The PDK used here is IHP SG13G2 with a modified .lib file: the timing, capacitance and power values were changed, while the .lef, .gds and wire RC files are unchanged. All results below are for the modified .lib, and differ from what the original PDK gives.

==> src/rtl/mips_pkg.sv <==
// Shared MIPS execute-stage definitions.
// Holds the 4-bit ALU operation codes, the R-type funct field values the
// ALU control decodes, and the state encoding of the multiply/divide FSM.
package mips_pkg;

  // ALU operation codes
  localparam logic [3:0] ALU_AND  = 4'd0;
  localparam logic [3:0] ALU_OR   = 4'd1;
  localparam logic [3:0] ALU_ADD  = 4'd2;
  localparam logic [3:0] ALU_NOP  = 4'd3;
  localparam logic [3:0] ALU_DIV  = 4'd4;
  localparam logic [3:0] ALU_MUL  = 4'd5;
  localparam logic [3:0] ALU_SUB  = 4'd6;
  localparam logic [3:0] ALU_SLT  = 4'd7;
  localparam logic [3:0] ALU_SLL  = 4'd8;
  localparam logic [3:0] ALU_SRL  = 4'd9;
  localparam logic [3:0] ALU_XOR  = 4'd10;
  localparam logic [3:0] ALU_NOR  = 4'd11;
  localparam logic [3:0] ALU_SRA  = 4'd12;
  localparam logic [3:0] ALU_MFHI = 4'd13;
  localparam logic [3:0] ALU_MFLO = 4'd14;

  // R-type funct field values
  localparam logic [5:0] FN_SLL     = 6'h00;
  localparam logic [5:0] FN_SRL_MUL = 6'h02;  // srl, or mul when opcode != 0
  localparam logic [5:0] FN_SRA     = 6'h03;
  localparam logic [5:0] FN_MFHI    = 6'h10;
  localparam logic [5:0] FN_MFLO    = 6'h12;
  localparam logic [5:0] FN_DIV     = 6'h1A;
  localparam logic [5:0] FN_ADD     = 6'h20;
  localparam logic [5:0] FN_SUB     = 6'h22;
  localparam logic [5:0] FN_AND     = 6'h24;
  localparam logic [5:0] FN_OR      = 6'h25;
  localparam logic [5:0] FN_XOR     = 6'h26;
  localparam logic [5:0] FN_NOR     = 6'h27;
  localparam logic [5:0] FN_SLT     = 6'h2A;

  // Multiply/divide sequencer states
  typedef enum logic [1:0] {
    MDU_IDLE = 2'd0,
    MDU_MUL  = 2'd1,
    MDU_DIV  = 2'd2,
    MDU_DONE = 2'd3
  } mdu_state_e;

endpackage

==> src/rtl/mdu_iter.sv <==
// Iterative multiply/divide datapath with the architectural HI/LO registers.
// Ports:
//   clk, rst_n      clock, asynchronous active-low reset
//   load            capture operand magnitudes/signs and clear the counter
//   load_div0       divide by zero: write HI=a, LO=all-ones immediately
//   step_mul        perform one shift-add multiply iteration
//   step_div        perform one restoring-division iteration
//   a, b            signed operands (rs, rt)
//   last            the current iteration is the final one
//   hi, lo          architectural HI/LO
module mdu_iter #(
  parameter int WIDTH = 32,
  parameter int CNT_W = $clog2(WIDTH + 1)
) (
  input  logic             clk,
  input  logic             rst_n,
  input  logic             load,
  input  logic             load_div0,
  input  logic             step_mul,
  input  logic             step_div,
  input  logic [WIDTH-1:0] a,
  input  logic [WIDTH-1:0] b,
  output logic             last,
  output logic [WIDTH-1:0] hi,
  output logic [WIDTH-1:0] lo
);

  // Multiply: acc = {partial product, remaining multiplier bits}.
  // Divide:   acc = {partial remainder, dividend bits / quotient bits}.
  logic [2*WIDTH-1:0] acc_q, acc_d, acc_step, prod_fix;
  logic [WIDTH-1:0]   mb_q, mb_d;
  logic               sa_q, sa_d, sb_q, sb_d;
  logic [CNT_W-1:0]   cnt_q, cnt_d;
  logic [WIDTH-1:0]   hi_q, hi_d, lo_q, lo_d;
  logic [WIDTH-1:0]   quo_fix, rem_fix;
  logic [WIDTH:0]     mul_sum, rem_sh, div_diff;

  function automatic logic [WIDTH-1:0] mag(input logic [WIDTH-1:0] v);
    // MIN maps to itself, which is the correct unsigned magnitude.
    return v[WIDTH-1] ? (~v + WIDTH'(1)) : v;
  endfunction

  function automatic logic [WIDTH-1:0] neg_if(input logic n, input logic [WIDTH-1:0] v);
    return n ? (~v + WIDTH'(1)) : v;
  endfunction

  function automatic logic [2*WIDTH-1:0] neg2_if(input logic n, input logic [2*WIDTH-1:0] v);
    return n ? (~v + (2*WIDTH)'(1)) : v;
  endfunction

  assign last = (cnt_q == CNT_W'(WIDTH - 1));
  assign hi   = hi_q;
  assign lo   = lo_q;

  always_comb begin
    mul_sum  = {1'b0, acc_q[2*WIDTH-1:WIDTH]} + (acc_q[0] ? {1'b0, mb_q} : '0);
    rem_sh   = {acc_q[2*WIDTH-1:WIDTH], acc_q[WIDTH-1]};
    div_diff = rem_sh - {1'b0, mb_q};

    acc_step = acc_q;
    if (step_mul) begin
      acc_step = {mul_sum, acc_q[WIDTH-1:1]};
    end else if (step_div) begin
      // Negative trial difference: restore, quotient bit 0.
      acc_step = div_diff[WIDTH] ? {rem_sh[WIDTH-1:0], acc_q[WIDTH-2:0], 1'b0}
                                 : {div_diff[WIDTH-1:0], acc_q[WIDTH-2:0], 1'b1};
    end

    // Sign fix-up is applied to the value produced by the final iteration.
    prod_fix = neg2_if(sa_q ^ sb_q, acc_step);
    quo_fix  = neg_if(sa_q ^ sb_q, acc_step[WIDTH-1:0]);
    rem_fix  = neg_if(sa_q, acc_step[2*WIDTH-1:WIDTH]);

    acc_d = acc_step;
    mb_d  = mb_q;
    sa_d  = sa_q;
    sb_d  = sb_q;
    cnt_d = cnt_q;
    hi_d  = hi_q;
    lo_d  = lo_q;

    if (load) begin
      acc_d = {{WIDTH{1'b0}}, mag(a)};
      mb_d  = mag(b);
      sa_d  = a[WIDTH-1];
      sb_d  = b[WIDTH-1];
      cnt_d = '0;
    end else if (step_mul || step_div) begin
      cnt_d = cnt_q + CNT_W'(1);
    end

    if (load_div0) begin
      hi_d = a;
      lo_d = '1;
    end else if (step_mul && last) begin
      {hi_d, lo_d} = prod_fix;
    end else if (step_div && last) begin
      hi_d = rem_fix;
      lo_d = quo_fix;
    end
  end

  always_ff @(posedge clk or negedge rst_n) begin
    if (!rst_n) begin
      cnt_q <= '0;
      hi_q  <= '0;
      lo_q  <= '0;
    end else begin
      cnt_q <= cnt_d;
      hi_q  <= hi_d;
      lo_q  <= lo_d;
    end
  end

  // Operand/accumulator registers are only meaningful after a load.
  always_ff @(posedge clk) begin
    acc_q <= acc_d;
    mb_q  <= mb_d;
    sa_q  <= sa_d;
    sb_q  <= sb_d;
  end

endmodule

==> src/rtl/alu_ctrl_mdu.sv <==
// Execute-stage ALU control with an iterative multiply/divide unit.
// Decodes ALUop/funct/opcode into the 4-bit ALU operation code and sequences
// multi-cycle mul/div through mdu_iter, stalling EX while HI/LO are pending.
// Ports:
//   clk, rst_n        clock, asynchronous active-low reset
//   valid_i, flush    instruction present in EX / squash EX and in-flight op
//   ALUop, funct, opcode  decode inputs
//   a, b              rs/rt operand values
//   control_out       ALU operation code
//   ex_illegal        unrecognised R-type funct
//   stall, busy, done pipeline hold / iterating / HI-LO just written
//   hi, lo            architectural HI/LO
module alu_ctrl_mdu
  import mips_pkg::*;
#(
  parameter int WIDTH = 32,
  parameter int CNT_W = $clog2(WIDTH + 1)
) (
  input  logic             clk,
  input  logic             rst_n,
  input  logic             valid_i,
  input  logic             flush,
  input  logic [1:0]       ALUop,
  input  logic [5:0]       funct,
  input  logic [5:0]       opcode,
  input  logic [WIDTH-1:0] a,
  input  logic [WIDTH-1:0] b,
  output logic [3:0]       control_out,
  output logic             ex_illegal,
  output logic             stall,
  output logic             busy,
  output logic             done,
  output logic [WIDTH-1:0] hi,
  output logic [WIDTH-1:0] lo
);

  mdu_state_e state_q, state_d;
  logic mdu_op, hilo_rd, start, run, b_zero, last, is_div;

  // ALUop=1x takes precedence over the x1 subtract case.
  always_comb begin
    control_out = ALU_ADD;
    ex_illegal  = 1'b0;
    if (ALUop[1]) begin
      unique case (funct)
        FN_ADD:     control_out = ALU_ADD;
        FN_SUB:     control_out = ALU_SUB;
        FN_AND:     control_out = ALU_AND;
        FN_OR:      control_out = ALU_OR;
        FN_SLT:     control_out = ALU_SLT;
        FN_SLL:     control_out = ALU_SLL;
        FN_SRA:     control_out = ALU_SRA;
        FN_XOR:     control_out = ALU_XOR;
        FN_NOR:     control_out = ALU_NOR;
        FN_DIV:     control_out = ALU_DIV;
        FN_MFHI:    control_out = ALU_MFHI;
        FN_MFLO:    control_out = ALU_MFLO;
        FN_SRL_MUL: control_out = (opcode != 6'd0) ? ALU_MUL : ALU_SRL;
        default: begin
          control_out = ALU_NOP;
          ex_illegal  = 1'b1;
        end
      endcase
    end else if (ALUop[0]) begin
      control_out = ALU_SUB;
    end
  end

  assign is_div  = (control_out == ALU_DIV);
  assign mdu_op  = is_div || (control_out == ALU_MUL);
  assign hilo_rd = (control_out == ALU_MFHI) || (control_out == ALU_MFLO);
  assign b_zero  = (b == '0);
  assign busy    = (state_q == MDU_MUL) || (state_q == MDU_DIV);
  assign done    = (state_q == MDU_DONE);
  assign start   = valid_i && mdu_op && !flush &&
                   ((state_q == MDU_IDLE) || (state_q == MDU_DONE));
  assign run     = busy && !flush;
  assign stall   = valid_i && (mdu_op || hilo_rd) && busy;

  always_comb begin
    state_d = state_q;
    if (flush) begin
      state_d = MDU_IDLE;
    end else begin
      unique case (state_q)
        MDU_IDLE, MDU_DONE: begin
          if (start) begin
            if (!is_div)     state_d = MDU_MUL;
            else if (b_zero) state_d = MDU_DONE;
            else             state_d = MDU_DIV;
          end else begin
            state_d = MDU_IDLE;
          end
        end
        MDU_MUL, MDU_DIV: begin
          if (last) state_d = MDU_DONE;
        end
        default: state_d = MDU_IDLE;
      endcase
    end
  end

  always_ff @(posedge clk or negedge rst_n) begin
    if (!rst_n) state_q <= MDU_IDLE;
    else        state_q <= state_d;
  end

  mdu_iter #(
    .WIDTH (WIDTH),
    .CNT_W (CNT_W)
  ) u_mdu_iter (
    .clk       (clk),
    .rst_n     (rst_n),
    .load      (start),
    .load_div0 (start && is_div && b_zero),
    .step_mul  (run && (state_q == MDU_MUL)),
    .step_div  (run && (state_q == MDU_DIV)),
    .a         (a),
    .b         (b),
    .last      (last),
    .hi        (hi),
    .lo        (lo)
  );

endmodule

==> config.mk <==
export PLATFORM = ihp-sg13g2
export DESIGN_NAME = alu_ctrl_mdu
export DESIGN_NICKNAME = d
export VERILOG_FILES = /design/src/rtl/mips_pkg.sv /design/src/rtl/mdu_iter.sv /design/src/rtl/alu_ctrl_mdu.sv
export SDC_FILE = /design/constraint.sdc
export NUM_CORES = 1
export LEC_CHECK = 0
export BUFFER_PORTS_ARGS = -buffer_cell sg13g2_buf_2
export CORE_MARGIN = 22
export CORE_UTILIZATION = 56
export DETAILED_ROUTE_END_ITERATION = 8
export LIB_FILES = /design/modified/sg13g2_stdcell_typ_1p20V_25C.lib
export PLACE_DENSITY = 0.87
export SLEW_MARGIN = 20
export SYNTH_ARGS = -nofsm -noshare
export SYNTH_HDL_FRONTEND = slang
export SYNTH_SLANG_ARGS = --single-unit
export TNS_END_PERCENT = 20
==> constraint.sdc <==
create_clock -name clk -period 3.46 [get_ports clk]
set_input_delay 0.692 -clock clk [delete_from_list [all_inputs] [get_ports clk]]
set_output_delay 0.692 -clock clk [all_outputs]
set_load 0.1 [all_outputs]
==> ihp-sg13g2_excerpts/config.mk <==
# Excerpt of ihp-sg13g2/config.mk
# A value set with ?= is a default, which the design's own settings replace.
export DONT_USE_CELLS += \
sg13g2_lgcp_1 \
sg13g2_sighold \
sg13g2_slgcp_1 \
sg13g2_dfrbp_2
export CORE_MARGIN ?= 17.5
export PLACE_DENSITY ?= 0.65
export MIN_ROUTING_LAYER    ?= Metal2
export MAX_ROUTING_LAYER    ?= Metal5
==> ihp-sg13g2_excerpts/tech.lef <==
# Excerpt of ihp-sg13g2/lef/sg13g2_tech.lef
LAYER Metal1
  TYPE ROUTING ;
  DIRECTION HORIZONTAL ;
  PITCH 0.42 ;
  WIDTH 0.16 ;
END Metal1
LAYER Metal2
  TYPE ROUTING ;
  DIRECTION VERTICAL ;
  PITCH 0.48 ;
  WIDTH 0.20 ;
END Metal2
LAYER Metal3
  TYPE ROUTING ;
  DIRECTION HORIZONTAL ;
  PITCH 0.42 ;
  WIDTH 0.20 ;
END Metal3
LAYER Metal4
  TYPE ROUTING ;
  DIRECTION VERTICAL ;
  PITCH 0.48 ;
  WIDTH 0.20 ;
END Metal4
LAYER Metal5
  TYPE ROUTING ;
  DIRECTION HORIZONTAL ;
  PITCH 0.42 ;
  WIDTH 0.20 ;
END Metal5
# Excerpt of ihp-sg13g2/lef/sg13g2_stdcell.lef
SITE CoreSite
  CLASS CORE ;
  SIZE 0.48 BY 3.78 ;
END CoreSite
==> ihp-sg13g2_excerpts/setRC.tcl <==
# Excerpt of ihp-sg13g2/setRC.tcl
# kohm/um and pF/um, for estimates until the routed wires are extracted.
set_layer_rc -layer Metal2 -resistance 2.53519E-03 -capacitance 1.69121E-04
set_layer_rc -layer Metal3 -resistance 1.54329E-03 -capacitance 1.82832E-04
set_layer_rc -layer Metal4 -resistance 6.31424E-04 -capacitance 1.66454E-04
set_layer_rc -layer Metal5 -resistance 6.84051E-04 -capacitance 8.57431E-05
set_wire_rc -signal -resistance 2.07259E-03 -capacitance 1.73072E-04
set_wire_rc -clock -resistance 2.48603E-03 -capacitance 1.44812E-04
==> ihp-sg13g2_excerpts/modified/cells.lib <==
/* modified .lib (not the original values) */
/* Excerpt of the modified library that the flow read. It holds, for a selection of cell families,
   the type with the most instances after synthesis of the first run. Some cells of the worst setup
   path after layout of the first run are included. Delay tables are given for some arcs of that
   path, cut to the rows and columns near its slews and loads. Where several tables fit an arc's
   edges, the slowest sets its delay; tables that set no delay on this path are left out. The other
   tables are samples, cut to their first index points. Everything else is left out. */
/* /design/modified/sg13g2_stdcell_typ_1p20V_25C.lib (modified) */
library (sg13g2_stdcell_typ_1p20V_25C) {
  delay_model : table_lookup;
  capacitive_load_unit (1,pf);
  leakage_power_unit : "1pW";
  time_unit : "1ns";
  voltage_unit : "1V";
  input_threshold_pct_fall : 50;
  input_threshold_pct_rise : 50;
  nom_voltage : 1.2;
  output_threshold_pct_fall : 50;
  output_threshold_pct_rise : 50;
  slew_lower_threshold_pct_fall : 20;
  slew_lower_threshold_pct_rise : 20;
  slew_upper_threshold_pct_fall : 80;
  slew_upper_threshold_pct_rise : 80;
  power_lut_template (POWER_7x7ds1) {
    variable_1 : input_transition_time;
    variable_2 : total_output_net_capacitance;
  }
  lu_table_template (TIMING_DELAY_7x7ds1) {
    variable_1 : input_net_transition;
    variable_2 : total_output_net_capacitance;
  }
  power_lut_template (passive_POWER_7x1ds1) {
    variable_1 : input_transition_time;
  }
  cell (sg13g2_a21oi_1) {
    area : 9.072;
    cell_leakage_power : 65.2519;
    pin (Y) {
      direction : "output";
      function : "!((A1*A2)+B1)";
      timing () {
        related_pin : "A1";
        timing_sense : negative_unate;
        timing_type : combinational;
        cell_rise (TIMING_DELAY_7x7ds1) {
          index_1 ("0.0186, 0.0966, 0.174");
          index_2 ("0.001, 0.0234, 0.039");
          values ( \
            "0.0403428, 0.153685, 0.231113", \
            "0.0624771, 0.181599, 0.259392", \
            "0.0745935, 0.205069, 0.283852" \
          );
        }
      }
    }
    pin (A1) {
      direction : "input";
      capacitance : 0.0030742;
      rise_capacitance : 0.00304564;
      fall_capacitance : 0.00310276;
    }
    pin (A2) {
      direction : "input";
      capacitance : 0.00311048;
      rise_capacitance : 0.00315774;
      fall_capacitance : 0.00306322;
    }
    pin (B1) {
      direction : "input";
      capacitance : 0.00293586;
      rise_capacitance : 0.00300778;
      fall_capacitance : 0.00286395;
    }
  }
  cell (sg13g2_and2_1) {
    area : 9.072;
    cell_leakage_power : 70.1811;
    pin (X) {
      direction : "output";
      function : "(A*B)";
      timing () {
        related_pin : "A";
        timing_sense : positive_unate;
        timing_type : combinational;
        cell_rise (TIMING_DELAY_7x7ds1) {
          index_1 ("0.0186, 0.0966, 0.174");
          index_2 ("0.001, 0.0234, 0.039");
          values ( \
            "0.0934795, 0.190466, 0.252087", \
            "0.138867, 0.237225, 0.29874", \
            "0.168652, 0.268175, 0.330008" \
          );
        }
      }
    }
    pin (A) {
      direction : "input";
      capacitance : 0.00188149;
      rise_capacitance : 0.00188283;
      fall_capacitance : 0.00188015;
    }
    pin (B) {
      direction : "input";
      capacitance : 0.00187673;
      rise_capacitance : 0.00191623;
      fall_capacitance : 0.00183723;
    }
  }
  cell (sg13g2_buf_1) {
    area : 7.2576;
    cell_leakage_power : 39.7141;
    pin (X) {
      direction : "output";
      function : "A";
    }
    pin (A) {
      direction : "input";
      capacitance : 0.00169754;
      rise_capacitance : 0.00171955;
      fall_capacitance : 0.00167554;
    }
  }
  cell (sg13g2_buf_2) {
    area : 9.072;
    pin (X) {
      direction : "output";
      function : "A";
      timing () {
        related_pin : "A";
        timing_sense : positive_unate;
        timing_type : combinational;
        cell_fall (TIMING_DELAY_7x7ds1) {
          index_1 ("0.0186, 0.0966, 0.174");
          index_2 ("0.001, 0.0468, 0.078");
          values ( \
            "0.0476172, 0.095603, 0.123011", \
            "0.0759164, 0.124916, 0.15239", \
            "0.094522, 0.145007, 0.172601" \
          );
        }
      }
    }
    pin (A) {
      direction : "input";
      capacitance : 0.00196444;
      rise_capacitance : 0.00199725;
      fall_capacitance : 0.00193164;
    }
  }
  cell (sg13g2_dfrbpq_1) {
    area : 48.9888;
    cell_leakage_power : 387.992;
    pin (Q) {
      direction : "output";
      function : "IQ";
      timing () {
        related_pin : "CLK";
        timing_sense : non_unate;
        timing_type : rising_edge;
        cell_rise (TIMING_DELAY_7x7ds1) {
          index_1 ("0.0186, 0.0966, 0.174");
          index_2 ("0.001, 0.0234");
          values ( \
            "0.204769, 0.290238", \
            "0.253987, 0.34021", \
            "0.287613, 0.373677" \
          );
        }
      }
    }
    pin (CLK) {
      direction : "input";
      capacitance : 0.00268659;
      rise_capacitance : 0.00288027;
      fall_capacitance : 0.00246063;
      internal_power () {
        rise_power (passive_POWER_7x1ds1) {
          index_1 ("0.0186, 0.0966");
          values ( \
            "0.0101631, 0.00980766" \
          );
        }
      }
    }
    pin (D) {
      direction : "input";
      capacitance : 0.00137703;
      rise_capacitance : 0.00136724;
      fall_capacitance : 0.00138683;
    }
    pin (RESET_B) {
      direction : "input";
      capacitance : 0.00493406;
      rise_capacitance : 0.00494369;
      fall_capacitance : 0.00492603;
    }
    ff (IQ,IQN) {
      clear : "RESET_B'";
      clocked_on : "CLK";
      next_state : "D";
    }
  }
  cell (sg13g2_inv_1) {
    area : 5.4432;
    cell_leakage_power : 45.9923;
    pin (Y) {
      direction : "output";
      function : "!(A)";
      timing () {
        related_pin : "A";
        timing_sense : negative_unate;
        timing_type : combinational;
        cell_fall (TIMING_DELAY_7x7ds1) {
          index_1 ("0.0966, 0.174, 0.3294");
          index_2 ("0.001, 0.0234");
          values ( \
            "0.0396842, 0.11785", \
            "0.0504068, 0.151895", \
            "0.0639681, 0.20284" \
          );
        }
      }
    }
    pin (A) {
      direction : "input";
      capacitance : 0.00237998;
      rise_capacitance : 0.00242294;
      fall_capacitance : 0.00233704;
    }
  }
  cell (sg13g2_mux2_1) {
    area : 18.144;
    cell_leakage_power : 165.047;
    pin (X) {
      direction : "output";
      function : "(!S*A0)+(S*A1)";
      timing () {
        related_pin : "A0";
        timing_sense : positive_unate;
        timing_type : combinational;
        cell_rise (TIMING_DELAY_7x7ds1) {
          index_1 ("0.0186, 0.0966, 0.174");
          index_2 ("0.001, 0.0234");
          values ( \
            "0.093315, 0.176728", \
            "0.135262, 0.219067", \
            "0.163806, 0.248666" \
          );
        }
      }
    }
    pin (A0) {
      direction : "input";
      capacitance : 0.0020298;
      rise_capacitance : 0.0020608;
      fall_capacitance : 0.0019988;
    }
    pin (A1) {
      direction : "input";
      capacitance : 0.00210577;
      rise_capacitance : 0.00213664;
      fall_capacitance : 0.00207489;
    }
    pin (S) {
      direction : "input";
      capacitance : 0.00368673;
      rise_capacitance : 0.00372051;
      fall_capacitance : 0.00365294;
    }
  }
  cell (sg13g2_nand2_1) {
    area : 7.2576;
    cell_leakage_power : 59.3093;
    pin (Y) {
      direction : "output";
      function : "!(A*B)";
    }
    pin (A) {
      direction : "input";
      capacitance : 0.00216445;
      rise_capacitance : 0.00219573;
      fall_capacitance : 0.00213317;
    }
    pin (B) {
      direction : "input";
      capacitance : 0.00223359;
      rise_capacitance : 0.00232202;
      fall_capacitance : 0.00214515;
    }
  }
  cell (sg13g2_nand2b_2) {
    area : 14.5152;
    pin (Y) {
      direction : "output";
      function : "!(!A_N*B)";
      timing () {
        related_pin : "B";
        timing_sense : negative_unate;
        timing_type : combinational;
        cell_fall (TIMING_DELAY_7x7ds1) {
          index_1 ("0.174, 0.3294");
          index_2 ("0.001, 0.0468");
          values ( \
            "0.0445801, 0.152629", \
            "0.0563252, 0.194399" \
          );
        }
      }
    }
    pin (A_N) {
      direction : "input";
      capacitance : 0.00164976;
      rise_capacitance : 0.00167407;
      fall_capacitance : 0.00162546;
    }
    pin (B) {
      direction : "input";
      capacitance : 0.00421174;
      rise_capacitance : 0.00428129;
      fall_capacitance : 0.0041422;
    }
  }
  cell (sg13g2_nor2_1) {
    area : 7.2576;
    cell_leakage_power : 29.8525;
    pin (Y) {
      direction : "output";
      function : "!(A+B)";
    }
    pin (A) {
      direction : "input";
      capacitance : 0.00270621;
      rise_capacitance : 0.00268084;
      fall_capacitance : 0.00273157;
    }
    pin (B) {
      direction : "input";
      capacitance : 0.00259796;
      rise_capacitance : 0.00266357;
      fall_capacitance : 0.00253235;
    }
  }
  cell (sg13g2_nor2b_1) {
    area : 9.072;
    pin (Y) {
      direction : "output";
      function : "!(A+!B_N)";
      timing () {
        related_pin : "B_N";
        timing_sense : positive_unate;
        timing_type : combinational;
        cell_rise (TIMING_DELAY_7x7ds1) {
          index_1 ("0.0186, 0.0966, 0.174");
          index_2 ("0.001, 0.0234");
          values ( \
            "0.0783608, 0.221487", \
            "0.114918, 0.258314", \
            "0.138418, 0.282011" \
          );
        }
      }
    }
    pin (A) {
      direction : "input";
      capacitance : 0.0026019;
      rise_capacitance : 0.00266767;
      fall_capacitance : 0.00253613;
    }
    pin (B_N) {
      direction : "input";
      capacitance : 0.00201668;
      rise_capacitance : 0.00204356;
      fall_capacitance : 0.00198981;
    }
  }
  cell (sg13g2_o21ai_1) {
    area : 9.072;
    cell_leakage_power : 45.5904;
    pin (Y) {
      direction : "output";
      function : "!((A1+A2)*B1)";
      timing () {
        related_pin : "A2";
        timing_sense : negative_unate;
        timing_type : combinational;
        cell_fall (TIMING_DELAY_7x7ds1) {
          index_1 ("0.0186, 0.0966");
          index_2 ("0.001, 0.0234, 0.039");
          values ( \
            "0.0326376, 0.110949, 0.164224", \
            "0.0519294, 0.140055, 0.194018" \
          );
        }
      }
      internal_power () {
        related_pin : "B1";
        rise_power (POWER_7x7ds1) {
          index_1 ("0.0186, 0.0966, 0.174");
          index_2 ("0.001, 0.0234");
          values ( \
            "0.000949377, 0.00123727", \
            "0.000863401, 0.00110496", \
            "0.000946523, 0.00102387" \
          );
        }
      }
    }
    pin (A1) {
      direction : "input";
      capacitance : 0.00313554;
      rise_capacitance : 0.00322169;
      fall_capacitance : 0.0030494;
    }
    pin (A2) {
      direction : "input";
      capacitance : 0.00310676;
      rise_capacitance : 0.00328061;
      fall_capacitance : 0.0029329;
    }
    pin (B1) {
      direction : "input";
      capacitance : 0.00298496;
      rise_capacitance : 0.00306865;
      fall_capacitance : 0.00290127;
    }
  }
  cell (sg13g2_or2_1) {
    area : 9.072;
    cell_leakage_power : 55.1496;
    pin (X) {
      direction : "output";
      function : "(A+B)";
    }
    pin (A) {
      direction : "input";
      capacitance : 0.00246875;
      rise_capacitance : 0.0024593;
      fall_capacitance : 0.00247819;
    }
    pin (B) {
      direction : "input";
      capacitance : 0.00229712;
      rise_capacitance : 0.00234896;
      fall_capacitance : 0.00224527;
    }
  }
  cell (sg13g2_or4_1) {
    area : 14.5152;
    pin (X) {
      direction : "output";
      function : "(A+B+C+D)";
      timing () {
        related_pin : "A";
        timing_sense : positive_unate;
        timing_type : combinational;
        cell_fall (TIMING_DELAY_7x7ds1) {
          index_1 ("0.0186, 0.0966, 0.174");
          index_2 ("0.001, 0.0234, 0.039, 0.0648");
          values ( \
            "0.251539, 0.368944, 0.424379, 0.508446", \
            "0.286889, 0.404266, 0.460671, 0.54405", \
            "0.312389, 0.430611, 0.486541, 0.57076" \
          );
        }
      }
    }
    pin (A) {
      direction : "input";
      capacitance : 0.00258785;
      rise_capacitance : 0.00260102;
      fall_capacitance : 0.00257468;
    }
    pin (B) {
      direction : "input";
      capacitance : 0.00249715;
      rise_capacitance : 0.00253225;
      fall_capacitance : 0.00246206;
    }
    pin (C) {
      direction : "input";
      capacitance : 0.00246439;
      rise_capacitance : 0.00251537;
      fall_capacitance : 0.00241342;
    }
    pin (D) {
      direction : "input";
      capacitance : 0.00238229;
      rise_capacitance : 0.00248657;
      fall_capacitance : 0.00227801;
    }
  }
  cell (sg13g2_tiehi) {
    area : 7.2576;
    cell_leakage_power : 37.1623;
    pin (L_HI) {
      direction : "output";
      function : "1";
    }
  }
  cell (sg13g2_xnor2_1) {
    area : 14.5152;
    cell_leakage_power : 101.279;
    pin (Y) {
      direction : "output";
      function : "!(A^B)";
      internal_power () {
        related_pin : "B";
        rise_power (POWER_7x7ds1) {
          index_1 ("0.0186, 0.0966, 0.174");
          index_2 ("0.001, 0.0234, 0.039");
          values ( \
            "0.00636373, 0.00633728, 0.0061929", \
            "0.00609398, 0.0062201, 0.00618945", \
            "0.00609844, 0.00623125, 0.00618726" \
          );
        }
      }
    }
    pin (A) {
      direction : "input";
      capacitance : 0.00427256;
      rise_capacitance : 0.00429778;
      fall_capacitance : 0.00424734;
    }
    pin (B) {
      direction : "input";
      capacitance : 0.00386712;
      rise_capacitance : 0.0038833;
      fall_capacitance : 0.00385093;
    }
  }
  cell (sg13g2_xor2_1) {
    area : 14.5152;
    pin (X) {
      direction : "output";
      function : "(A^B)";
      timing () {
        related_pin : "B";
        timing_sense : positive_unate;
        timing_type : combinational;
        when : "!A";
        cell_rise (TIMING_DELAY_7x7ds1) {
          index_1 ("0.0186, 0.0966, 0.174");
          index_2 ("0.001, 0.0234, 0.039");
          values ( \
            "0.0860876, 0.233849, 0.33605", \
            "0.122102, 0.272361, 0.375428", \
            "0.146588, 0.296935, 0.399988" \
          );
        }
      }
    }
    pin (A) {
      direction : "input";
      capacitance : 0.00436641;
      rise_capacitance : 0.00441837;
      fall_capacitance : 0.00431443;
    }
    pin (B) {
      direction : "input";
      capacitance : 0.00390306;
      rise_capacitance : 0.00396475;
      fall_capacitance : 0.00384138;
    }
  }
}
Results with the modified .lib:
---- Cells and area after synthesis of the first run, for the excerpt's cell types ----
instances and area
  library cell      number  total area (µm²)
  o21ai_1           279     2531.1
  nand2_1           269     1952.3
  buf_1             250     1814.4
  nor2_1            178     1291.9
  dfrbpq_1          170     8328.1
  xnor2_1           161     2336.9
  a21oi_1           143     1297.3
  inv_1             87      473.6
  xor2_1            75      1088.6
  nor2b_1           61      553.4
  buf_2             59      535.2
  and2_1            42      381.0
  or2_1             29      263.1
  mux2_1            19      344.7
  or4_1             19      275.8
  nand2b_2          1       14.5
  tiehi             1       7.3
  other types (22)  541     6128.2
  total             2384    29617.4

---- Cell delays on the worst setup path of the routed design of the first run ----
Loads are pin plus wire capacitance. Wire resistance can move a delay away from a plain table lookup.
launch
  path type ............................... input -> register
  arrival at the input port ............... 0.6920 ns
arcs
  library cell  pins    transitions  wire delay to the input (ns)  slew at the input (ns)  fanout  load (pF)  arc delay (ns)  output arrival (ns)
  buf_2         A->X    fall->fall   0.0002                        0.0003                  6       0.0278     0.0687          0.7609
  or4_1         A->X    fall->fall   0.0002                        0.0421                  3       0.0252     0.3860          1.1472
  nor4_2        D->Y    fall->rise   0.0003                        0.1475                  2       0.0151     0.2030          1.3505
  nand2b_1      B->Y    rise->fall   0.0003                        0.2083                  3       0.0097     0.0963          1.4470
  nor3_1        C->Y    fall->rise   0.0001                        0.0650                  2       0.0081     0.1466          1.5937
  nand2b_1      B->Y    rise->fall   0.0000                        0.1573                  4       0.0204     0.1302          1.7240
  or4_1         C->X    fall->fall   0.0003                        0.1064                  1       0.0033     0.2749          1.9992
  buf_2         A->X    fall->fall   0.0000                        0.0578                  3       0.0220     0.0838          2.0830
  nor4_2        D->Y    fall->rise   0.0006                        0.0361                  2       0.0127     0.1510          2.2346
  nand2b_2      B->Y    rise->fall   0.0002                        0.1769                  5       0.0402     0.1367          2.3715
  nor3_2        B->Y    fall->rise   0.0010                        0.1189                  2       0.0110     0.1523          2.5248
  nor2b_1       B_N->Y  rise->rise   0.0003                        0.1193                  2       0.0058     0.1528          2.6779
  nor2b_1       B_N->Y  rise->rise   0.0000                        0.0773                  2       0.0094     0.1595          2.8374
  nand2b_1      B->Y    rise->fall   0.0001                        0.1028                  4       0.0191     0.1106          2.9481
  nor4_2        D->Y    fall->rise   0.0003                        0.0940                  4       0.0153     0.1884          3.1368
  inv_1         A->Y    rise->fall   0.0001                        0.2030                  1       0.0054     0.0742          3.2110
  o21ai_1       A2->Y   fall->rise   0.0000                        0.0522                  1       0.0055     0.0860          3.2970
  xor2_1        B->X    rise->rise   0.0000                        0.0764                  1       0.0068     0.1515          3.4486
  o21ai_1       A2->Y   rise->fall   0.0001                        0.0951                  1       0.0022     0.0561          3.5048
at the end point
  data arrival time ....................... 3.5048 ns
  data required time ...................... 3.5602 ns
  path slack .............................. 0.0554 ns

Results with the modified .lib:
==> impl_metrics.toml, run 1 <==
[global_routing]
antenna_found_initial = 0
grt_first_pass_wirelength_um = 116000
grt_pass1_vias = 16900
grtUsageTotal_pct = 12.8
grt_overflow_total = 0
grt_max_degree = 17

[power_and_ir_drop]
totalPowerFinal_mw = 6.35
p_per_area_nw_per_um2 = 191
leakage_nw = 828
irDropWorstVdd_mv = 4.40

[floorplan]
nWellTaps = 0
die_area_sq_um = 75100
die_x_um = 274
num_rows = 60
die_height_um = 274
io_pins = 154
start_util_pct = 56.9
core_area_sq_um = 52000

[layout]
final_cells = 2707
register_area_sq_um = 8350
final_area_sq_um = 33300
fin_util_pct = 64.0
multi_input_area_sq_um = 18000
fin_nets = 2781
post_route_cells_drive_above_1_share_pct = 11.7
num_antenna_cells = 0
fillerInstances = 2645
area_growth_pct = 12.5

[sta]
slew_headroom_pct = 75.3
slew_viol_final = 0
fin_ws_ps = 55.4
skew_ps = 15.4
fin_crit_sh_pct = 98.4
max_freq_ghz = 0.294
drv_fanout = 1
finalCriticalPeriod_ps = 3400
worstMarginPinSlew_ps = 618
finalSetupViolCount = 0
hold_viol = 0

[route]
wl_metal2_um = 36400
route.metal3.wl_um = 31900
postRouteAntennaNets = 0
drt_iter0_drc = 1704
wl_per_cell_um = 28.6
viasPerCell = 6.91
drtPass1Iterations = 5
drc = 0
vias = 18700
totalWireLength_um = 77500
metal4_length_um = 8940

[synth]
synth_area_sq_um = 29600
synth_area_per_cell_sq_um = 12.4
ys_seq_area_share_pct = 28.1
synth-seq-cells = 170
ys_warn_count = 1
ys.flop_type = "dfrbpq_1"
synth_cell_types = 39
synth_cells = 2384

[cts]
root_buffer = "buf_8"
cts_inserted_buffers = 49
cts.reportedPaths.clkPinSlew_ps = 20
clkLatencyLatePin_ps = 260
htreeDepth = 5
cts.path.max_buffers = 3
cts_sinks = 170
tritoncts = "done"

[placement]
post-place-ws_ps = -216
globalplace.congestion = 0.538
place_area_sq_um = 31100
io_buffers = 153
dp_cells = 2597
dp_hpwl_um = 59500

[setup_path]
worstPathCellList = "buf_2 -> or4_1 -> nor4_2 -> nand2b_1 -> nor3_1 -> nand2b_1 -> or4_1 -> buf_2 -> nor4_2 -> nand2b_2 -> nor3_2 -> nor2b_1 -> nor2b_1 -> nand2b_1 -> nor4_2 -> inv_1 -> o21ai_1 -> xor2_1 -> o21ai_1"
crit_fanout = 6
slowest_stage = "or4_1"
start_kind = "input pin"
arrival_ps = 3500
critical_path_class = "input pin to flip-flop"
critPathCaptureType = "flip-flop"
worstPathRequired_ps = 3560
slowest_delay_ps = 390

[min_path]
hold_class = "flip-flop to flip-flop"

[job]
max_cap_viol_count = 0

[run_status]
violations = "fanout limit"
outcome = "finished, violations left"
## logic make-up (layout without fill, tap and decap cells)
kind of cell	Yosys count	in the layout	share of synthesized area (%)
mux	19	19	1.16
xor+xnor	236	236	11.6
simple gates	916	916	27.2
compound gates	604	604	20.3
buf+inv	438	664	11.6
flops	170	170	28.1
other cells	1	98	0.0245
## where the power goes
| group | switching, mW | internal, mW |
|---|---|---|
| sequential | 0.160 | 2.70 |
| combinational | 1.44 | 0.617 |
| clock | 0.667 | 0.765 |
| total | 2.26 | 4.08 |
## worst max-delay path, delay by kind of cell
kind,cells,cell delay (ps)
and+or+nand+nor,13,2290
xor gates and xnor gates,1,150
AOI/OAI and AO/OA,2,150
buffers and inverters,3,220
## stage by stage
step,setup TNS (ps),hold slack [ps]
final,0,343
after global routing,-1240,357
after CTS,0,342
after detailed placement,-10510,334
after global placement,-7310,321
after floorplan,-25.3,348
## path summary, 6_finish.rpt
path                                startpoint              endpoint  slack [ps]  cells after the start
max in group asynchronous                rst_n     u_mdu_iter.lo[20]        2110                      4
min in group asynchronous                rst_n      u_mdu_iter.lo[7]         680                      1
hold reg to reg            u_mdu_iter.mb_q[30]   u_mdu_iter.mb_q[30]         340                      2
setup / recovery                          a[0]  u_mdu_iter.acc_q[29]          60                     19
hold / removal             u_mdu_iter.mb_q[30]   u_mdu_iter.mb_q[30]         340                      2
setup reg to reg           u_mdu_iter.acc_q[0]     u_mdu_iter.hi[31]         100                     25
## final cells by class
type / count / area share [%]
clock buffers: 59 / 4.95
inverters: 93 / 1.55
multi-input cells: 1775 / 54.0
flip-flops and latches: 170 / 25.1
tie cells: 98 / 2.14
repair buffers: 512 / 12.3
## metal layers
| metal | track usage [%] | vias to the layer above | share of wire, % |
|---|---|---|---|
| Metal5 | 0 | - | 0.34 |
| Metal4 | 1.11 | 42 | 12 |
| Metal3 | 18.9 | 1497 | 41 |
| Metal2 | 32.8 | 8484 | 47 |
| Metal1 | - | 8674 | - |
## cells in the mapped netlist, types with 40 or more instances
cell / number / share of area (%)
o21ai_1: 279 / 8.5
nand2_1: 269 / 6.6
buf_1: 250 / 6.1
nor2_1: 178 / 4.4
dfrbpq_1: 170 / 28
xnor2_1: 161 / 7.9
a21oi_1: 143 / 4.4
a22oi_1: 118 / 4.3
inv_1: 87 / 1.6
xor2_1: 75 / 3.7
nor3_1: 73 / 2.2
nor2b_1: 61 / 1.9
buf_2: 59 / 1.8
nand2b_1: 58 / 1.8
nand3_1: 53 / 1.6
and2_1: 42 / 1.3
a221oi_1: 40 / 2.0
## state kept, by name, indices dropped and copies added, names as in the netlist
name and cells:
u_mdu_iter.acc_q 64, u_mdu_iter.cnt_q 6, state_q 2, u_mdu_iter.hi 32
u_mdu_iter.sb_q 1, u_mdu_iter.mb_q 32, u_mdu_iter.lo 32, u_mdu_iter.sa_q 1
## cells in the final DEF, fill, tap and decap left out, drive strengths merged
master,count
buf,571
o21ai,279
nand2,271
nor2,181
dfrbpq,170
xnor2,161
a21oi,145
a22oi,118
tiehi,98
inv,93
nor3,80
xor2,75
nor2b,64
nand2b,59
nand3,53
and2,42
a221oi,40
nor4,36
nand4,30
or2,29
a21o,22
or4,19
mux2,19
or3,18
and3,17
and4,10
nand3b,7
## repair_timing
| action | CTS | global route |
|---|---|---|
| gates resized for setup | 0 | 38 |
| setup buffers | 0 | 51 |
| endpoints found under the setup margin | 0 | 71 |
| hold buffers | 0 | 0 |
Note: power is estimated with default switching activity, not from simulation.
==> run 2: changes to the inputs <==
clock period = 3.1 ns   (was 3.46 ns; I/O delays follow)
Results with the modified .lib:
==> impl_metrics.toml, run 2 (synthesis gave the netlist of run 1 again) <==
[sta]
fin_ws_ps = -302
finalSetupViolCount = 69
skew_ps = 14.1
drv_fanout = 1
worst_hold_slack_ps = 345
rsz0062_at_grt = "true"
fin_crit_sh_pct = 110
slew_viol_final = 0
worstMarginPinSlew_ps = 768
max_freq_ghz = 0.294
slew_headroom_pct = 69.4
hold_viol = 0
finalCriticalPeriod_ps = 3400

[setup_path]
start_kind = "input pin"
slowest_stage = "or4_1"
cpLargestDelayFamily = "simple AND/OR/NAND/NOR gates"
ff2ff_path_depth = 22
cp_num_buf_inv = 6
cp_common_cell = "or4_1"
slowest_delay_ps = 300
critical_path_class = "input pin to flip-flop"
worstPathRequired_ps = 3190
critPathCaptureType = "flip-flop"
worstPathCellList = "buf_16 -> or4_1 -> nor4_2 -> nand2b_2 -> nor3_2 -> nand2b_1 -> or4_1 -> nor3_2 -> buf_1 -> nand2b_1 -> buf_1 -> or4_1 -> nor3_2 -> nand2_2 -> buf_1 -> or4_1 -> or3_1 -> buf_8 -> nor2b_2 -> nor2_2 -> buf_2 -> a221oi_1 -> o21ai_1"
arrival_ps = 3490
crit_fanout = 4
path_depth = 23

[route]
viasPerCell = 6.83
metal4_length_um = 12500
drc = 0
postRouteAntennaNets = 0
dr.max_layer_used = "Metal5"
wl_per_cell_um = 29.0
drt_iter0_drc = 1856
route.metal3.wl_um = 33600
wl_metal2_um = 38400
drtPass1Iterations = 5
vias = 20000
totalWireLength_um = 85000

[layout]
num_antenna_cells = 0
final_area_sq_um = 35300
fin_nets = 3001
area_growth_pct = 19.3
largest_reg_flops = 64
final_cell_mix = "buf_1, o21ai_1, nand2_1, buf_2, nor2_1"
mostFrequentLayoutCell = "buf_1"
post_route_cells_drive_above_1_share_pct = 11.9
regMostFlops = "u_mdu_iter.acc_q"
fin_util_pct = 67.9

[cts]
clkLatencyLatePin_ps = 260
cts.path.max_buffers = 3
tritoncts = "done"
cts_hold_buf = 0
cts_inserted_buffers = 49
cts.reportedPaths.clkPinSlew_ps = 20
cts_sinks = 170
htreeDepth = 5
root_buffer = "buf_8"

[floorplan]
io_pins = 154
die_area_sq_um = 75100
die_height_um = 274
num_rows = 60
die_x_um = 274
start_util_pct = 56.9
nWellTaps = 0
core_area_sq_um = 52000

[global_routing]
grtUsageTotal_pct = 14.2
grt_max_degree = 17
grt_overflow_total = 0
grt_pass1_vias = 18500
antenna_found_initial = 0
grt_first_pass_wirelength_um = 128000

[run_status]
outcome = "finished, violations left"
violations = "fanout limit, setup timing"

[power_and_ir_drop]
irDropWorstVdd_mv = 3.71
leakage_nw = 769
totalPowerFinal_mw = 7.25
p_per_area_nw_per_um2 = 205

[placement]
io_buffers = 153
dp_hpwl_um = 62400
globalplace.congestion = 0.566
place_area_sq_um = 32300

[min_path]
hold_class = "flip-flop to flip-flop"
whs_path_depth = 2

[job]
max_cap_viol_count = 0
## run 2: changes by cell type in the layout (fill, tap and decap cells not counted), moves of 2 or more
cell      delta
buf_1      +190
buf_16       +5
buf_2       +13
buf_8       +13
dfrbpq_1     +4
dfrbpq_2     -4
nor3_1       -2
nor3_2       +2
## run 2: per-layer routing
layer   vias up  GRT usage (%)
Metal1     9114              -
Metal2     8964           36.1
Metal3     1847           20.1
Metal4       72           2.72
Metal5        -         0.0950
## run 2: stage by stage
step | instances | worst slack (ps) | setup TNS (ps)
2_1_floorplan | 2481 | -241 | -3970
3_3_place_gp | 2761 | -266 | -13910
3_5_place_dp | 2761 | -352 | -17790
4_1_cts | 2950 | -99.3 | -701
5_1_grt | 2927 | -521 | -29270
6_report | 2927 | -302 | -13850
## run 2: power by group
group	total [mW]	internal (mW)	switching (mW)
Clock	1.61	0.854	0.753
Sequential	3.17	3.01	0.157
Combinational	2.47	0.752	1.72
Total	7.25	4.62	2.63
## run 2: worst register-to-register path, stage delays in order, from the launching register on
cell and delay [ps]:
dfrbpq_2 250, xor2_1 160, nor4_2 180, and3_2 260, and2_1 140, and4_1 200, buf_1 70, a22oi_1 80
buf_1 80, buf_2 70, o21ai_1 130, or4_1 170, and3_1 200, nand4_1 120, nor4_2 200, buf_2 100
nand2_2 60, nor4_2 130, and3_2 260, buf_1 70, a21oi_1 50, xnor2_1 120, o21ai_1 100
## run 2: final timing paths
check                                    startpoint            endpoint  slack [ps]
worst min register to register   u_mdu_iter.mb_q[6]  u_mdu_iter.mb_q[6]         340
worst min-delay path             u_mdu_iter.mb_q[6]  u_mdu_iter.mb_q[6]         340
worst max register to register  u_mdu_iter.mb_q[15]   u_mdu_iter.hi[29]        -290
min in group asynchronous                     rst_n   u_mdu_iter.lo[13]         550
max in group asynchronous                     rst_n   u_mdu_iter.hi[22]        1790
worst max-delay path                           b[3]   u_mdu_iter.hi[31]        -300
## run 2: what timing repair did
action | in CTS | in global routing
setup endpoints to repair | 39 | 82
cloned | 0 | 0
resized for setup | 51 | 36
setup buffers | 131 | 16
pin swaps | 43 | 61
## run 2: cell type report
type	count	area, sq um
multi-input combinational	1775	18000
fill	2424	16700
sequential	170	8340
timing repair buffer	732	6110
clock buffer	59	1650
tie	98	711
inverter	93	519
==> run 3: changes to the inputs <==
--- a/constraint.sdc
+++ b/constraint.sdc
@@ -3,2 +3,2 @@
 set_output_delay 0.62 -clock clk [all_outputs]
-set_load 0.1 [all_outputs]
+set_load 0.005 [all_outputs]
Results with the modified .lib:
==> impl_metrics.toml, run 3 (synthesis gave the netlist of run 1 again) <==
[run_status]
outcome = "finished, violations left"
violations = "fanout limit, setup timing"

[setup_path]
start_kind = "input pin"
arrival_ps = 3390
crit_fanout = 3
cp_common_cell = "or4_1"
critical_path_class = "input pin to flip-flop"
reg2reg_to = "u_mdu_iter.hi[29]"
reg2reg_from = "u_mdu_iter.mb_q[15]"
slowest_delay_ps = 300
ff2ff_path_depth = 23
ff2ff_setup_slack_ps = -120
slowest_stage = "or4_1"
critPathCaptureType = "flip-flop"
worstPathCellList = "buf_16 -> or4_1 -> nor4_2 -> buf_1 -> nand2b_2 -> nor3_2 -> nand2b_1 -> or4_1 -> nor3_2 -> nand2b_1 -> or4_1 -> nor3_2 -> nand2_2 -> or4_1 -> or3_1 -> buf_2 -> buf_2 -> nor2_2 -> and2_1 -> mux2_1"
worstPathRequired_ps = 3210

[sta]
drv_fanout = 1
max_freq_ghz = 0.305
skew_ps = 24.0
finalCriticalPeriod_ps = 3280
fin_crit_sh_pct = 106
finalSetupViolCount = 67
worstMarginPinSlew_ps = 501
hold_viol = 0
slew_headroom_pct = 80.0
fin_ws_ps = -182
slew_viol_final = 0
rsz0062_at_grt = "true"

[placement]
io_buffers = 153
globalplace.congestion = 0.551
dp_hpwl_um = 63400
post-place-ws_ps = -349
dp_cells = 2740

[cts]
cts_sinks = 170
root_buffer = "buf_8"
cts.path.max_buffers = 3
cts_hold_buf = 0
cts.reportedPaths.clkPinSlew_ps = 20
tritoncts = "done"
clkLatencyLatePin_ps = 270
cts_inserted_buffers = 49
htreeDepth = 5

[global_routing]
grt_first_pass_wirelength_um = 124000
grtUsageTotal_pct = 13.7
grt_max_degree = 17
grt_overflow_total = 0
antenna_found_initial = 0
grt_pass1_vias = 18000

[floorplan]
core_area_sq_um = 52000
die_area_sq_um = 75100
num_rows = 60
io_pins = 154
die_x_um = 274
nWellTaps = 0
die_height_um = 274
start_util_pct = 56.9

[power_and_ir_drop]
totalPowerFinal_mw = 7.21
irDropWorstVdd_mv = 4.16
leakage_nw = 778
p_per_area_nw_per_um2 = 206

[layout]
final_cell_mix = "buf_1, o21ai_1, nand2_1, buf_2, nor2_1"
num_antenna_cells = 0
regMostFlops = "u_mdu_iter.acc_q"
fillerInstances = 2456
post_route_cells_drive_above_1_share_pct = 12.3
final_cells = 2876
largest_reg_flops = 64
mostFrequentLayoutCell = "buf_1"
area_growth_pct = 18.3
multi_input_area_sq_um = 18000
fin_nets = 2950
register_area_sq_um = 8340

[route]
postRouteAntennaNets = 0
viasPerCell = 6.91
drc = 0
wl_per_cell_um = 29.6
drtPass1Iterations = 5
drt_iter0_drc = 1932
totalWireLength_um = 85100
vias = 19900

[job]
max_cap_viol_count = 0

[min_path]
hold_end = "u_mdu_iter.mb_q[26]"
whs_path_depth = 2
worstHoldStart = "u_mdu_iter.mb_q[26]"
hold_class = "flip-flop to flip-flop"
==> run 3: cell count changes in the layout (fill, tap and decap cells not counted), sizes merged <==
| cell | delta |
|---|---|
| buf | -51 |
==> run 3: worst max-delay path by stage <==
stage | start | to | slack [ps] | depth (start not counted)
2_1_floorplan | b[1] | u_mdu_iter.hi[11] | -130 | 20
3_3_place_gp | b[1] | u_mdu_iter.hi[11] | -330 | 19
3_5_place_dp | b[1] | u_mdu_iter.hi[19] | -350 | 20
4_1_cts | b[1] | u_mdu_iter.hi[11] | -70 | 19
5_1_grt | b[3] | u_mdu_iter.hi[13] | -410 | 21
6_report | b[3] | u_mdu_iter.hi[11] | -180 | 20
==> run 3: worst max-delay path, delay by kind of cell <==
kind,cells,cell delay (ps)
AND/OR/NAND/NOR,15,2290
buffers and inverters,4,280
multiplexers,1,190
==> run 3: layer usage <==
layer   track usage, %  routed length, um  up-vias
Metal4            2.08              12200       75
Metal1               -                  -     9035
Metal2            34.6              38700     8981
Metal3            20.0              33800     1771
Metal5          0.0724                504        -
==> run 3: timing repair <==
action | 4_1_cts | 5_1_grt
resized for setup | 31 | 57
setup buffers | 70 | 19
cloned | 0 | 0
pin swaps | 38 | 38
setup endpoints to repair | 55 | 76
==> run 3: power by group <==
part           internal [mW]  total [mW]  switching, mW
Clock                  0.854        1.60          0.746
Combinational          0.727        2.44           1.72
Sequential              3.01        3.17          0.157
==> run 3: cell type report <==
class	count	area share, %
multi-input cells	1775	51.4
flip-flops and latches	170	23.8
repair buffers	681	16.6
clock buffers	59	4.71
tie cells	98	2.03
inverters	93	1.48
==> run 3: metrics by stage <==
step           hold WS (ps)  cell area [sq um]  util [%]  setup TNS [ps]
6_report                350              35000      67.3           -8940
5_1_grt                 368              35000      67.3          -24140
4_1_cts                 353              34500      66.3           -1180
3_5_place_dp            342              32200      61.8          -19720
3_3_place_gp            331              32200      61.8          -16690
2_1_floorplan           328              30500         -           -3430
